===== src/rtl/instr_pkg.sv =====
// Shared instruction-word definitions used by both the encoder and the decoder.
package instr_pkg;

    localparam int OPCODE_W = 4;
    localparam int INSTR_W  = 10;

    localparam int OPC_LSB  = 6;
    localparam int RA_LSB   = 2;
    localparam int RA_W     = 4;
    localparam int RB_RR_W  = 2;
    localparam int IMM6_W   = 6;
    localparam int IMM5_LSB = 1;
    localparam int IMM5_W   = 5;
    localparam int FLAG_POS = 0;

    typedef enum logic [1:0] {
        FMT_RR    = 2'd0,
        FMT_IMM6  = 2'd1,
        FMT_IMM5B = 2'd2,
        FMT_RSVD  = 2'd3
    } fmt_e;

    typedef enum logic [1:0] {
        ST_IDLE = 2'd0,
        ST_LOAD = 2'd1,
        ST_FULL = 2'd2
    } enc_state_e;

endpackage


===== src/rtl/instr_field_pack.sv =====
// Combinational fields-to-word packer with legality flag.
// ENC_FIELD_CHECK_EN enables rejection of reserved formats and oversized operands.
module instr_field_pack
    import instr_pkg::*;
(
    input  logic [1:0]          i_fmt,
    input  logic [OPCODE_W-1:0] i_opcode,
    input  logic [RA_W-1:0]     i_ra,
    input  logic [5:0]          i_rb,
    input  logic                i_bit,
    output logic [INSTR_W-1:0]  o_word,
    output logic                o_legal
);

    // Build the word; the reserved format falls through to the IMM6 layout.
    always_comb begin
        o_word = {INSTR_W{1'b0}};
        o_word[OPC_LSB +: OPCODE_W] = i_opcode;
        case (fmt_e'(i_fmt))
            FMT_RR: begin
                o_word[RA_LSB +: RA_W]  = i_ra;
                o_word[0 +: RB_RR_W]    = i_rb[RB_RR_W-1:0];
            end
            FMT_IMM5B: begin
                o_word[IMM5_LSB +: IMM5_W] = i_rb[IMM5_W-1:0];
                o_word[FLAG_POS]           = i_bit;
            end
            default: begin
                o_word[0 +: IMM6_W] = i_rb[IMM6_W-1:0];
            end
        endcase
    end

    // Legality: only meaningful when field checking is compiled in.
    always_comb begin
        o_legal = 1'b1;
`ifdef ENC_FIELD_CHECK_EN
        case (fmt_e'(i_fmt))
            FMT_RR:    o_legal = (i_rb[5:2] == 4'd0);
            FMT_IMM5B: o_legal = (i_rb[5] == 1'b0);
            FMT_IMM6:  o_legal = 1'b1;
            default:   o_legal = 1'b0;
        endcase
`endif
    end

endmodule


===== src/rtl/instr_encoder.sv =====
// Streams encoded instruction words into instruction memory at consecutive addresses.
// Optional field checking: define ENC_FIELD_CHECK_EN.
module instr_encoder
    import instr_pkg::*;
#(
    parameter int ADDR_W = 6,
    parameter int DEPTH  = 64
) (
    input  logic                clk,
    input  logic                rst_n,
    input  logic                start,
    input  logic                finish,
    input  logic                clear,
    input  logic                in_valid,
    output logic                in_ready,
    input  logic [1:0]          in_fmt,
    input  logic [OPCODE_W-1:0] in_opcode,
    input  logic [3:0]          in_ra,
    input  logic [5:0]          in_rb,
    input  logic                in_bit,
    output logic                mem_we,
    output logic [ADDR_W-1:0]   mem_addr,
    output logic [INSTR_W-1:0]  mem_wdata,
    output logic [ADDR_W:0]     count,
    output logic                busy,
    output logic                full,
    output logic                done,
    output logic                err
);

    localparam logic [ADDR_W:0] LAST_IDX = (ADDR_W+1)'(DEPTH-1);
    localparam logic [ADDR_W:0] ONE      = (ADDR_W+1)'(1);

    enc_state_e            r_state;
    enc_state_e            w_state_nxt;
    logic [ADDR_W:0]       r_count;
    logic [ADDR_W:0]       w_count_nxt;
    logic                  r_mem_we;
    logic [ADDR_W-1:0]     r_mem_addr;
    logic [INSTR_W-1:0]    r_mem_wdata;
    logic                  r_done;
    logic                  r_err;
    logic                  w_accept;
    logic                  w_legal;
    logic                  w_we_nxt;
    logic                  w_done_nxt;
    logic                  w_err_nxt;
    logic [INSTR_W-1:0]    w_word;

    instr_field_pack u_pack (
        .i_fmt    (in_fmt),
        .i_opcode (in_opcode),
        .i_ra     (in_ra),
        .i_rb     (in_rb),
        .i_bit    (in_bit),
        .o_word   (w_word),
        .o_legal  (w_legal)
    );

    assign in_ready = (r_state == ST_LOAD) && !start && !clear;
    assign w_accept = in_valid && in_ready;

    // Next-state and write decision; priority is clear > start > finish > accept.
    always_comb begin
        w_state_nxt = r_state;
        w_count_nxt = r_count;
        w_we_nxt    = 1'b0;
        w_done_nxt  = 1'b0;
        w_err_nxt   = 1'b0;
        if (clear) begin
            w_state_nxt = ST_IDLE;
        end else if (start) begin
            w_state_nxt = ST_LOAD;
            w_count_nxt = {(ADDR_W+1){1'b0}};
        end else begin
            case (r_state)
                ST_LOAD: begin
                    if (w_accept && w_legal) begin
                        w_we_nxt    = 1'b1;
                        w_count_nxt = r_count + ONE;
                    end else begin
                        w_err_nxt = w_accept;
                    end
                    // An early finish wins over the FULL transition of the last word.
                    if (finish) begin
                        w_state_nxt = ST_IDLE;
                        w_done_nxt  = 1'b1;
                    end else if (w_we_nxt && (r_count == LAST_IDX)) begin
                        w_state_nxt = ST_FULL;
                        w_done_nxt  = 1'b1;
                    end else begin
                        w_state_nxt = ST_LOAD;
                    end
                end
                ST_FULL: begin
                    if (finish) begin
                        w_state_nxt = ST_IDLE;
                    end else begin
                        w_state_nxt = ST_FULL;
                    end
                end
                ST_IDLE: w_state_nxt = ST_IDLE;
                default: w_state_nxt = ST_IDLE;
            endcase
        end
    end

    // State, counter and registered memory-side outputs.
    always_ff @(posedge clk or negedge rst_n) begin
        if (!rst_n) begin
            r_state     <= ST_IDLE;
            r_count     <= {(ADDR_W+1){1'b0}};
            r_mem_we    <= 1'b0;
            r_mem_addr  <= {ADDR_W{1'b0}};
            r_mem_wdata <= {INSTR_W{1'b0}};
            r_done      <= 1'b0;
            r_err       <= 1'b0;
        end else begin
            r_state     <= w_state_nxt;
            r_count     <= w_count_nxt;
            r_mem_we    <= w_we_nxt;
            r_mem_addr  <= w_we_nxt ? r_count[ADDR_W-1:0] : {ADDR_W{1'b0}};
            r_mem_wdata <= w_we_nxt ? w_word : {INSTR_W{1'b0}};
            r_done      <= w_done_nxt;
            r_err       <= w_err_nxt;
        end
    end

    assign mem_we    = r_mem_we;
    assign mem_addr  = r_mem_addr;
    assign mem_wdata = r_mem_wdata;
    assign count     = r_count;
    assign busy      = (r_state == ST_LOAD);
    assign full      = (r_state == ST_FULL);
    assign done      = r_done;
    assign err       = r_err;

endmodule


===== config.mk =====
export PLATFORM = ihp-sg13g2
export DESIGN_NAME = instr_encoder
export DESIGN_NICKNAME = d
export VERILOG_FILES = /design/src/rtl/instr_pkg.sv /design/src/rtl/instr_field_pack.sv /design/src/rtl/instr_encoder.sv
export SDC_FILE = /design/constraint.sdc
export NUM_CORES = 1
export LEC_CHECK = 0
export BUFFER_PORTS_ARGS = -buffer_cell sg13g2_buf_2
export CELL_PAD_IN_SITES_DETAIL_PLACEMENT = 0
export CELL_PAD_IN_SITES_GLOBAL_PLACEMENT = 1
export CORE_ASPECT_RATIO = 0.9
export CORE_MARGIN = 20
export CORE_UTILIZATION = 39
export DETAILED_ROUTE_END_ITERATION = 16
export GPL_ROUTABILITY_DRIVEN = 0
export GPL_TIMING_DRIVEN = 0
export PLACE_DENSITY = 0.89
export SLEW_MARGIN = 20
export SYNTH_ARGS = -nofsm -noshare
export SYNTH_HDL_FRONTEND = slang
export SYNTH_HIERARCHICAL = 1
export SYNTH_SLANG_ARGS = --single-unit
export TNS_END_PERCENT = 20

===== constraint.sdc =====
create_clock -name clk -period 1.2 [get_ports clk]
set_clock_uncertainty 0.15 [all_clocks]
set_input_delay 0.24 -clock clk [delete_from_list [all_inputs] [get_ports clk]]
set_output_delay 0.24 -clock clk [all_outputs]
set_load 0.02 [all_outputs]

==> results of run 1 <==
[worst max-delay path: stages (launching register included)]
cell             delay [ps]
sg13g2_dfrbpq_1         190
sg13g2_nor2b_2          140
sg13g2_buf_8            100
sg13g2_buf_1             80
sg13g2_buf_2            110
[placed cells by master, fill, tap and decap left out, types with 2 or more instances in the layout]
cell,n
sg13g2_mux2_1,11
sg13g2_nor2_1,9
sg13g2_and2_1,14
sg13g2_buf_8,4
sg13g2_nor3_1,3
sg13g2_buf_1,15
sg13g2_nand3_1,4
sg13g2_nor2b_2,2
sg13g2_buf_2,46
sg13g2_nand4_1,4
sg13g2_a21oi_1,3
sg13g2_nand2_1,3
sg13g2_o21ai_1,5
sg13g2_inv_1,6
sg13g2_buf_4,6
sg13g2_dfrbpq_1,28
[logic make-up (layout without fill, tap and decap cells)]
family,after synthesis,in the layout,synth area share (%)
multiplexers,11,11,8.77
XOR/XNOR,2,2,1.28
AND/OR/NAND/NOR,48,48,19.4
other,1,1,0.319
flip-flops,28,28,60.3
AO/OA/AOI/OAI,10,10,4.22
buffers and inverters,15,80,5.74
[sequential cells by signal, summed over array words and instances (netlist names)]
signal,count
count,7
done,1
err,1
mem_addr,6
mem_wdata,10
mem_we,1
r_state,2
[per-layer routing]
layer	track usage [%]	share of wire [%]	vias up
Metal4	0	3.5	0
Metal3	5.46	33	32
Metal5	0	0	-
Metal2	14.7	63	439
Metal1	-	-	534
[through the flow]
step / cell area [µm²] / power (mW)
after CTS: 2870 / 1.75
after global routing: 2990 / 1.79
after floorplan: 2280 / 1.35
after detailed placement: 2750 / 1.42
after global placement: 2700 / 1.41
final: 2990 / 1.75
[worst max-delay path by stage]
stage / endpoint / startpoint / cells after the start / slack, ps
global route: in_ready / r_state[0] / 5 / -50
floorplan: count[6] / r_state[0] / 6 / 70
global placement: count[6] / clear / 7 / -30
CTS: in_ready / r_state[0] / 5 / -5
detailed placement: mem_wdata[5] / clear / 9 / -290
finish: busy / r_state[0] / 4 / -1
[power by group]
part | internal, mW | switching, mW | total [mW]
clock network | 0.154 | 0.181 | 0.335
registers | 1.27 | 0.00719 | 1.28
logic | 0.0659 | 0.0641 | 0.130
[repair_timing]
action	4_1_cts	5_1_grt
pin swaps	0	1
resized for setup	6	7
endpoints found under the hold margin	0	0
setup buffers	1	5
setup endpoints to repair	15	14
[final cells by class]
| type | instances | share of cell area, % |
|---|---|---|
| Buffer | 7 | 2.49 |
| Clock buffer | 5 | 2.43 |
| Inverter | 8 | 2.49 |
| Multi-Input combinational cell | 71 | 26.1 |
| Sequential cell | 28 | 45.9 |
| Tie cell | 1 | 0.243 |
| Timing Repair Buffer | 60 | 20.3 |
==> impl_table.tex, run 1 <==
\begin{tabular}{lr}
\hline
Metric & Value \\
\hline
\multicolumn{2}{l}{\textbf{STA}} \\
\quad Tightest Pin Transition & 229 ps \\
\quad Max-fanout violation count & 0 \\
\quad Worst slew margin relative to its limit & 90.9\% \\
\quad Smallest hold slack & 31.8 ps \\
\quad Fmax & 0.832 GHz \\
\quad Max Transition Viols Final & 0 \\
\quad Part of the cycle the worst path needs & 100\% \\
\quad Final worst slack & -1.25 ps \\
\quad Setup TNS & -1.25 ps \\
\quad Number of hold violations in the final report & 0 \\
\quad Unrepaired setup endpoints after global routing & true \\
\quad Final worst path period need & 1200 ps \\
\quad Final setup violation count & 1 \\
\multicolumn{2}{l}{\textbf{Route}} \\
\quad First-pass DRT Iterations & 4 \\
\quad Count of unresolved DRC violations after routing & 0 \\
\quad Mean number of vias per cell & 5.58 \\
\quad DRT Metal2 WL & 2970 µm \\
\quad Average wire length per cell after detail routing & 26.1 µm \\
\quad Metal3 wirelength from detailed routing & 1560 µm \\
\quad Violation count after the first detailed-routing iteration & 54 \\
\quad Wirelength, routed & 4700 µm \\
\quad Wire length on Metal4 & 165 µm \\
\quad Via total after detailed routing & 1005 \\
\quad Post-route ant nets & 0 \\
\multicolumn{2}{l}{\textbf{Synthesis}} \\
\quad Average footprint of a synthesized cell & 19.8 µm² \\
\quad Mapped Nets & 138 \\
\quad Gate Count Post-Synth & 115 \\
\quad Post-synth top area share & 60.3\% \\
\quad Cell area after synthesis & 2280 µm² \\
\quad Top cell types by occurrence after synthesis & sg13g2\_dfrbpq\_1, sg13g2\_and2\_1, sg13g2\_mux2\_1 \\
\quad Most numerous cell in the Yosys netlist & sg13g2\_dfrbpq\_1 \\
\quad Number of distinct library cells after synthesis & 28 \\
\quad Biggest area consumer among synthesized cells & sg13g2\_dfrbpq\_1 \\
\quad Count of synthesis-stage warnings from yosys & 4 \\
\quad Main area contributors after synthesis & sg13g2\_dfrbpq\_1, sg13g2\_mux2\_1, sg13g2\_and2\_1 \\
\quad Total of flip-flops plus latches after synthesis & 28 \\
\quad Portion of the post-synthesis area used by sequential elements & 60.3\% \\
\quad Flip-flop cell with the highest count after synthesis & sg13g2\_dfrbpq\_1 \\
\multicolumn{2}{l}{\textbf{CTS}} \\
\quad Clock insertion delay at the later pin of the skew report & 200 ps \\
\quad Clk slew on worst S/H paths & 50 ps \\
\quad Number of hold buffers added after CTS & 0 \\
\quad CTS Buffer Depth & 2 \\
\quad Depth of the CTS H-tree & 2 \\
\quad CTS tree & built \\
\quad CTS buffer count & 5 \\
\quad Clock root cell & sg13g2\_buf\_4 \\
\quad Clock sinks & 28 \\
\multicolumn{2}{l}{\textbf{Run status}} \\
\quad Run status & finished, violations left \\
\quad Violated checks & negative setup slack \\
\multicolumn{2}{l}{\textbf{Die}} \\
\quad Core footprint & 5450 µm² \\
\quad Die Footprint & 13600 µm² \\
\quad Number of tap cells added at floorplan & 0 \\
\quad Num rows & 18 \\
\quad I/O pin cnt & 52 \\
\quad Effective utilization at floorplan & 41.7\% \\
\quad Die X-Extent & 121 µm \\
\quad Die H & 112 µm \\
\multicolumn{2}{l}{\textbf{Min path}} \\
\quad Worst hold path endpoint & r\_state[1] \\
\quad Type of the tightest min-delay check & in -> reg \\
\quad Number of instances on the worst hold path & 2 \\
\quad Source of the worst hold timing path & finish \\
\multicolumn{2}{l}{\textbf{Layout}} \\
\quad Cell Count, Final, Fillers Out & 180 \\
\quad Area of all sequential standard cells & 1370 µm² \\
\quad Diodes inserted & 0 \\
\quad Share of cells above drive strength 1 & 35.6\% \\
\quad Area Overhead vs Synth & 31.3\% \\
\quad Post-layout net count & 205 \\
\quad Fillcell total & 308 \\
\quad Final design utilization & 54.8\% \\
\quad Multi-input gate area & 780 µm² \\
\multicolumn{2}{l}{\textbf{Placed design}} \\
\quad Count of buffers inserted at the top-level ports & 47 \\
\quad Placement Setup Slack & -288 ps \\
\quad Cell count after placement & 169 \\
\quad HPWL after DPL & 3700 µm \\
\multicolumn{2}{l}{\textbf{Setup path}} \\
\quad Endpoint of the most critical register-to-register path & count[6] \\
\quad Required arrival time at the worst endpoint & 810 ps \\
\quad Arrival @ worst endpoint & 810 ps \\
\quad Startpoint Class & flop \\
\quad Length in cells of the worst reg-to-reg path & 7 \\
\quad Origin of the critical flop-to-flop path & r\_state[0] \\
\quad Crit. End Element & output port \\
\quad Register-to-register path setup slack & 30 ps \\
\quad Crit-path max FO & 4 \\
\quad Worst Path Class, Setup & reg -> out \\
\multicolumn{2}{l}{\textbf{Power}} \\
\quad Pwr/cell area & 585 nW/µm² \\
\quad Standby leakage power & 172 nW \\
\quad Worst ir drop on vdd & 2.49 mV \\
\multicolumn{2}{l}{\textbf{Global route}} \\
\quad Pin count of the biggest net entering global routing & 9 \\
\quad Via count of the first global-routing pass & 948 \\
\quad GRT Residual Overflow & 0 \\
\quad First-pass GRT wire length & 6800 µm \\
\quad Number of antenna violations at the first check in global routing & 0 \\
\quad GR Util All Layers & 4.74\% \\
\multicolumn{2}{l}{\textbf{Run}} \\
\quad Max-cap violations & 0 \\
\hline
\end{tabular}
Note: power is estimated with default switching activity, not from simulation.
==> run 2, diff against run 1 <==
- CORE_UTILIZATION: 39 -> 40
- CTS_BUF_LIST: not set -> sg13g2_buf_8
- PLACE_DENSITY: 0.89 -> 0.9
==> run 2 against run 1 <==
The flow now finishes without violations. Cell count up 0.56%. Combinational power down 5%. Critical path depth up 3. Via count down 5.2%. Flip-flop and latch count unchanged. Routed wire length down 6.0%. Die area down 1.6%. Register-to-register slack better by 30 ps.
==> impl_table.tex, run 2 (synthesis gave the netlist of run 1 again) <==
\begin{tabular}{lr}
\hline
Metric & Value \\
\hline
\multicolumn{2}{l}{\textbf{Run status}} \\
\quad Run status & completed (was finished, violations left) \\
\multicolumn{2}{l}{\textbf{CTS}} \\
\quad CTS buffer count & 5 (unchanged) \\
\quad Depth of the CTS H-tree & 2 (unchanged) \\
\quad Clock insertion delay at the later pin of the skew report & 140 ps (was 200 ps) \\
\quad CTS Buffer Depth & 2 (unchanged) \\
\quad CTS tree & built (unchanged) \\
\quad Clock sinks & 28 (unchanged) \\
\quad Clk slew on worst S/H paths & 30 ps (was 50 ps) \\
\quad Clock root cell & sg13g2\_buf\_8 (was sg13g2\_buf\_4) \\
\multicolumn{2}{l}{\textbf{Power}} \\
\quad Pwr/cell area & 648 nW/µm² (was 585 nW/µm²) \\
\quad Part of the power in combinational logic & 6.4\% (was 7.4\%) \\
\quad Standby leakage power & 170 nW (was 172 nW) \\
\quad NetSw & 272 µW (was 252 µW) \\
\quad Internal power of the cells & 1.65 mW (was 1.49 mW) \\
\quad Worst ir drop on vdd & 12.4 mV (was 2.49 mV) \\
\quad Clock share of power & 26.6\% (was 19.2\%) \\
\quad Switching portion of total power & 14.1\% (was 14.4\%) \\
\quad Proportion of power drawn by flip-flops and latches & 67.0\% (was 73.4\%) \\
\multicolumn{2}{l}{\textbf{Setup path}} \\
\quad Worst Path Class, Setup & reg -> reg (was reg -> out) \\
\quad Required arrival time at the worst endpoint & 1080 ps (was 810 ps) \\
\quad Arrival @ worst endpoint & 1020 ps (was 810 ps) \\
\quad Startpoint Class & flop (unchanged) \\
\quad Length in cells of the worst reg-to-reg path & 7 (unchanged) \\
\quad Crit-path max FO & 8 (was 4) \\
\quad Crit. End Element & flop (was output port) \\
\multicolumn{2}{l}{\textbf{STA}} \\
\quad Smallest hold slack & 89.4 ps (was 31.8 ps) \\
\quad Tightest Pin Transition & 233 ps (was 229 ps) \\
\quad Max-fanout violation count & 0 (unchanged) \\
\quad Max Transition Viols Final & 0 (unchanged) \\
\quad Final worst path period need & 1140 ps (was 1200 ps) \\
\quad Unrepaired setup endpoints after global routing & true (unchanged) \\
\quad Part of the cycle the worst path needs & 95.4\% (was 100\%) \\
\quad Fmax & 0.873 GHz (was 0.832 GHz) \\
\quad Number of hold violations in the final report & 0 (unchanged) \\
\quad Worst slew margin relative to its limit & 90.7\% (was 90.9\%) \\
\quad Final setup violation count & 0 (was 1) \\
\multicolumn{2}{l}{\textbf{Route}} \\
\quad Metal3 wirelength from detailed routing & 1640 µm (was 1560 µm) \\
\quad First-pass DRT Iterations & 4 (unchanged) \\
\quad Wirelength, routed & 4420 µm (was 4700 µm) \\
\quad Post-route ant nets & 0 (unchanged) \\
\quad DRT Metal2 WL & 2740 µm (was 2970 µm) \\
\quad Count of unresolved DRC violations after routing & 0 (unchanged) \\
\quad Via total after detailed routing & 953 (was 1005) \\
\quad Average wire length per cell after detail routing & 24.4 µm (was 26.1 µm) \\
\quad Mean number of vias per cell & 5.27 (was 5.58) \\
\quad Wire length on Metal4 & 43 µm (was 165 µm) \\
\quad Violation count after the first detailed-routing iteration & 27 (was 54) \\
\multicolumn{2}{l}{\textbf{Placed design}} \\
\quad HPWL after DPL & 3630 µm (was 3700 µm) \\
\quad Post-place instance area & 2750 µm² (unchanged) \\
\quad Count of buffers inserted at the top-level ports & 47 (unchanged) \\
\multicolumn{2}{l}{\textbf{Die}} \\
\quad Effective utilization at floorplan & 42.2\% (was 41.7\%) \\
\quad Die H & 112 µm (about the same) \\
\quad I/O pin cnt & 52 (unchanged) \\
\quad Die X-Extent & 120 µm (was 121 µm) \\
\quad Core footprint & 5390 µm² (was 5450 µm²) \\
\quad Number of tap cells added at floorplan & 0 (unchanged) \\
\quad Die Footprint & 13300 µm² (was 13600 µm²) \\
\quad Num rows & 18 (unchanged) \\
\multicolumn{2}{l}{\textbf{Global route}} \\
\quad First-pass GRT wire length & 6620 µm (was 6800 µm) \\
\quad Via count of the first global-routing pass & 986 (was 948) \\
\quad Pin count of the biggest net entering global routing & 9 (unchanged) \\
\quad GRT Residual Overflow & 0 (unchanged) \\
\quad GR Util All Layers & 4.67\% (was 4.74\%) \\
\quad Number of antenna violations at the first check in global routing & 0 (unchanged) \\
\multicolumn{2}{l}{\textbf{Min path}} \\
\quad Type of the tightest min-delay check & in -> reg (unchanged) \\
\quad Number of instances on the worst hold path & 2 (unchanged) \\
\multicolumn{2}{l}{\textbf{Layout}} \\
\quad Flip-flop count of the largest register, all copies and words added & 10 (unchanged) \\
\quad Post-layout net count & 206 (was 205) \\
\quad Most frequent cells in the layout & sg13g2\_buf\_2, sg13g2\_dfrbpq\_1, sg13g2\_buf\_1 (unchanged) \\
\quad Most frequent standard cell in the layout excluding fill and tap cells & sg13g2\_buf\_2 (unchanged) \\
\quad Share of cells above drive strength 1 & 35.4\% (was 35.6\%) \\
\quad Diodes inserted & 0 (unchanged) \\
\quad Final instance area & 2960 µm² (was 2990 µm²) \\
\quad Area Overhead vs Synth & 30.2\% (was 31.3\%) \\
\multicolumn{2}{l}{\textbf{Run}} \\
\quad Max-cap violations & 0 (unchanged) \\
\hline
\end{tabular}
[run 2: changes by cell type in the layout (fill, tap and decap cells not counted), sizes merged]
cell / previous run / this run
buf: 72 / 73
[run 2: per-layer routing]
| metal | global-route usage, % | share of wire, % |
|---|---|---|
| Metal4 | 0 | 0.97 |
| Metal5 | 0 | 0 |
| Metal2 | 13.5 | 62 |
| Metal3 | 6.18 | 37 |
[run 2: worst max-delay path, stage by stage, from the launching register on]
cell             delay, ps
sg13g2_dfrbpq_1        180
sg13g2_nor2b_2         110
sg13g2_nand3_1          90
sg13g2_buf_4           100
sg13g2_buf_8            90
sg13g2_inv_8            40
sg13g2_mux2_1          160
sg13g2_a21o_1          120
[run 2: through the flow]
| step | setup TNS, ps | std cells | util (%) | setup WS, ps | power (mW) |
|---|---|---|---|---|---|
| final | 0 | 181 | 55.0 | 55.1 | 1.92 |
| after global routing | -1.42 | 181 | 55.0 | -1.40 | 1.97 |
| after CTS | 0 | 177 | 53.8 | 16.1 | 1.93 |
| after detailed placement | -3180 | 169 | 51.1 | -283 | 1.42 |
| after global placement | -33.6 | 162 | 50.1 | -33.6 | 1.41 |
| after floorplan | 0 | 115 | - | 65.7 | 1.35 |
[run 2: cell type report]
class	instances	area (µm²)
inverter	8	56.2
buffer	7	74.4
sequential	28	1370
fill	307	2430
tie	1	7.26
multi-input combinational	71	780
timing repair buffer	61	555
clock buffer	5	118
[run 2: repair_timing]
| action | in CTS | in global routing |
|---|---|---|
| pin swaps | 0 | 3 |
| hold buffers | 0 | 0 |
| setup endpoints to repair | 14 | 13 |
| gates resized for setup | 3 | 5 |
| setup buffers | 3 | 4 |
[run 2: worst paths after layout]
| kind | start | endpoint | slack [ps] |
|---|---|---|---|
| min in group asynchronous | rst_n | mem_we | 220 |
| worst max-delay path | r_state[0] | count[6] | 60 |
| worst min-delay path | finish | r_state[1] | 90 |
| worst min register to register | count[2] | count[2] | 180 |
| worst max register to register | r_state[0] | count[6] | 60 |
| max in group asynchronous | rst_n | mem_wdata[5] | 150 |
[run 2: power groups by stage]
stage          clock network (mW)  logic (mW)  registers, mW
2_1_floorplan                   0      0.0489           1.31
3_3_place_gp                    0       0.109           1.30
3_5_place_dp                    0       0.116           1.30
4_1_cts                     0.522       0.120           1.29
5_1_grt                     0.553       0.133           1.29
6_report                    0.512       0.123           1.29
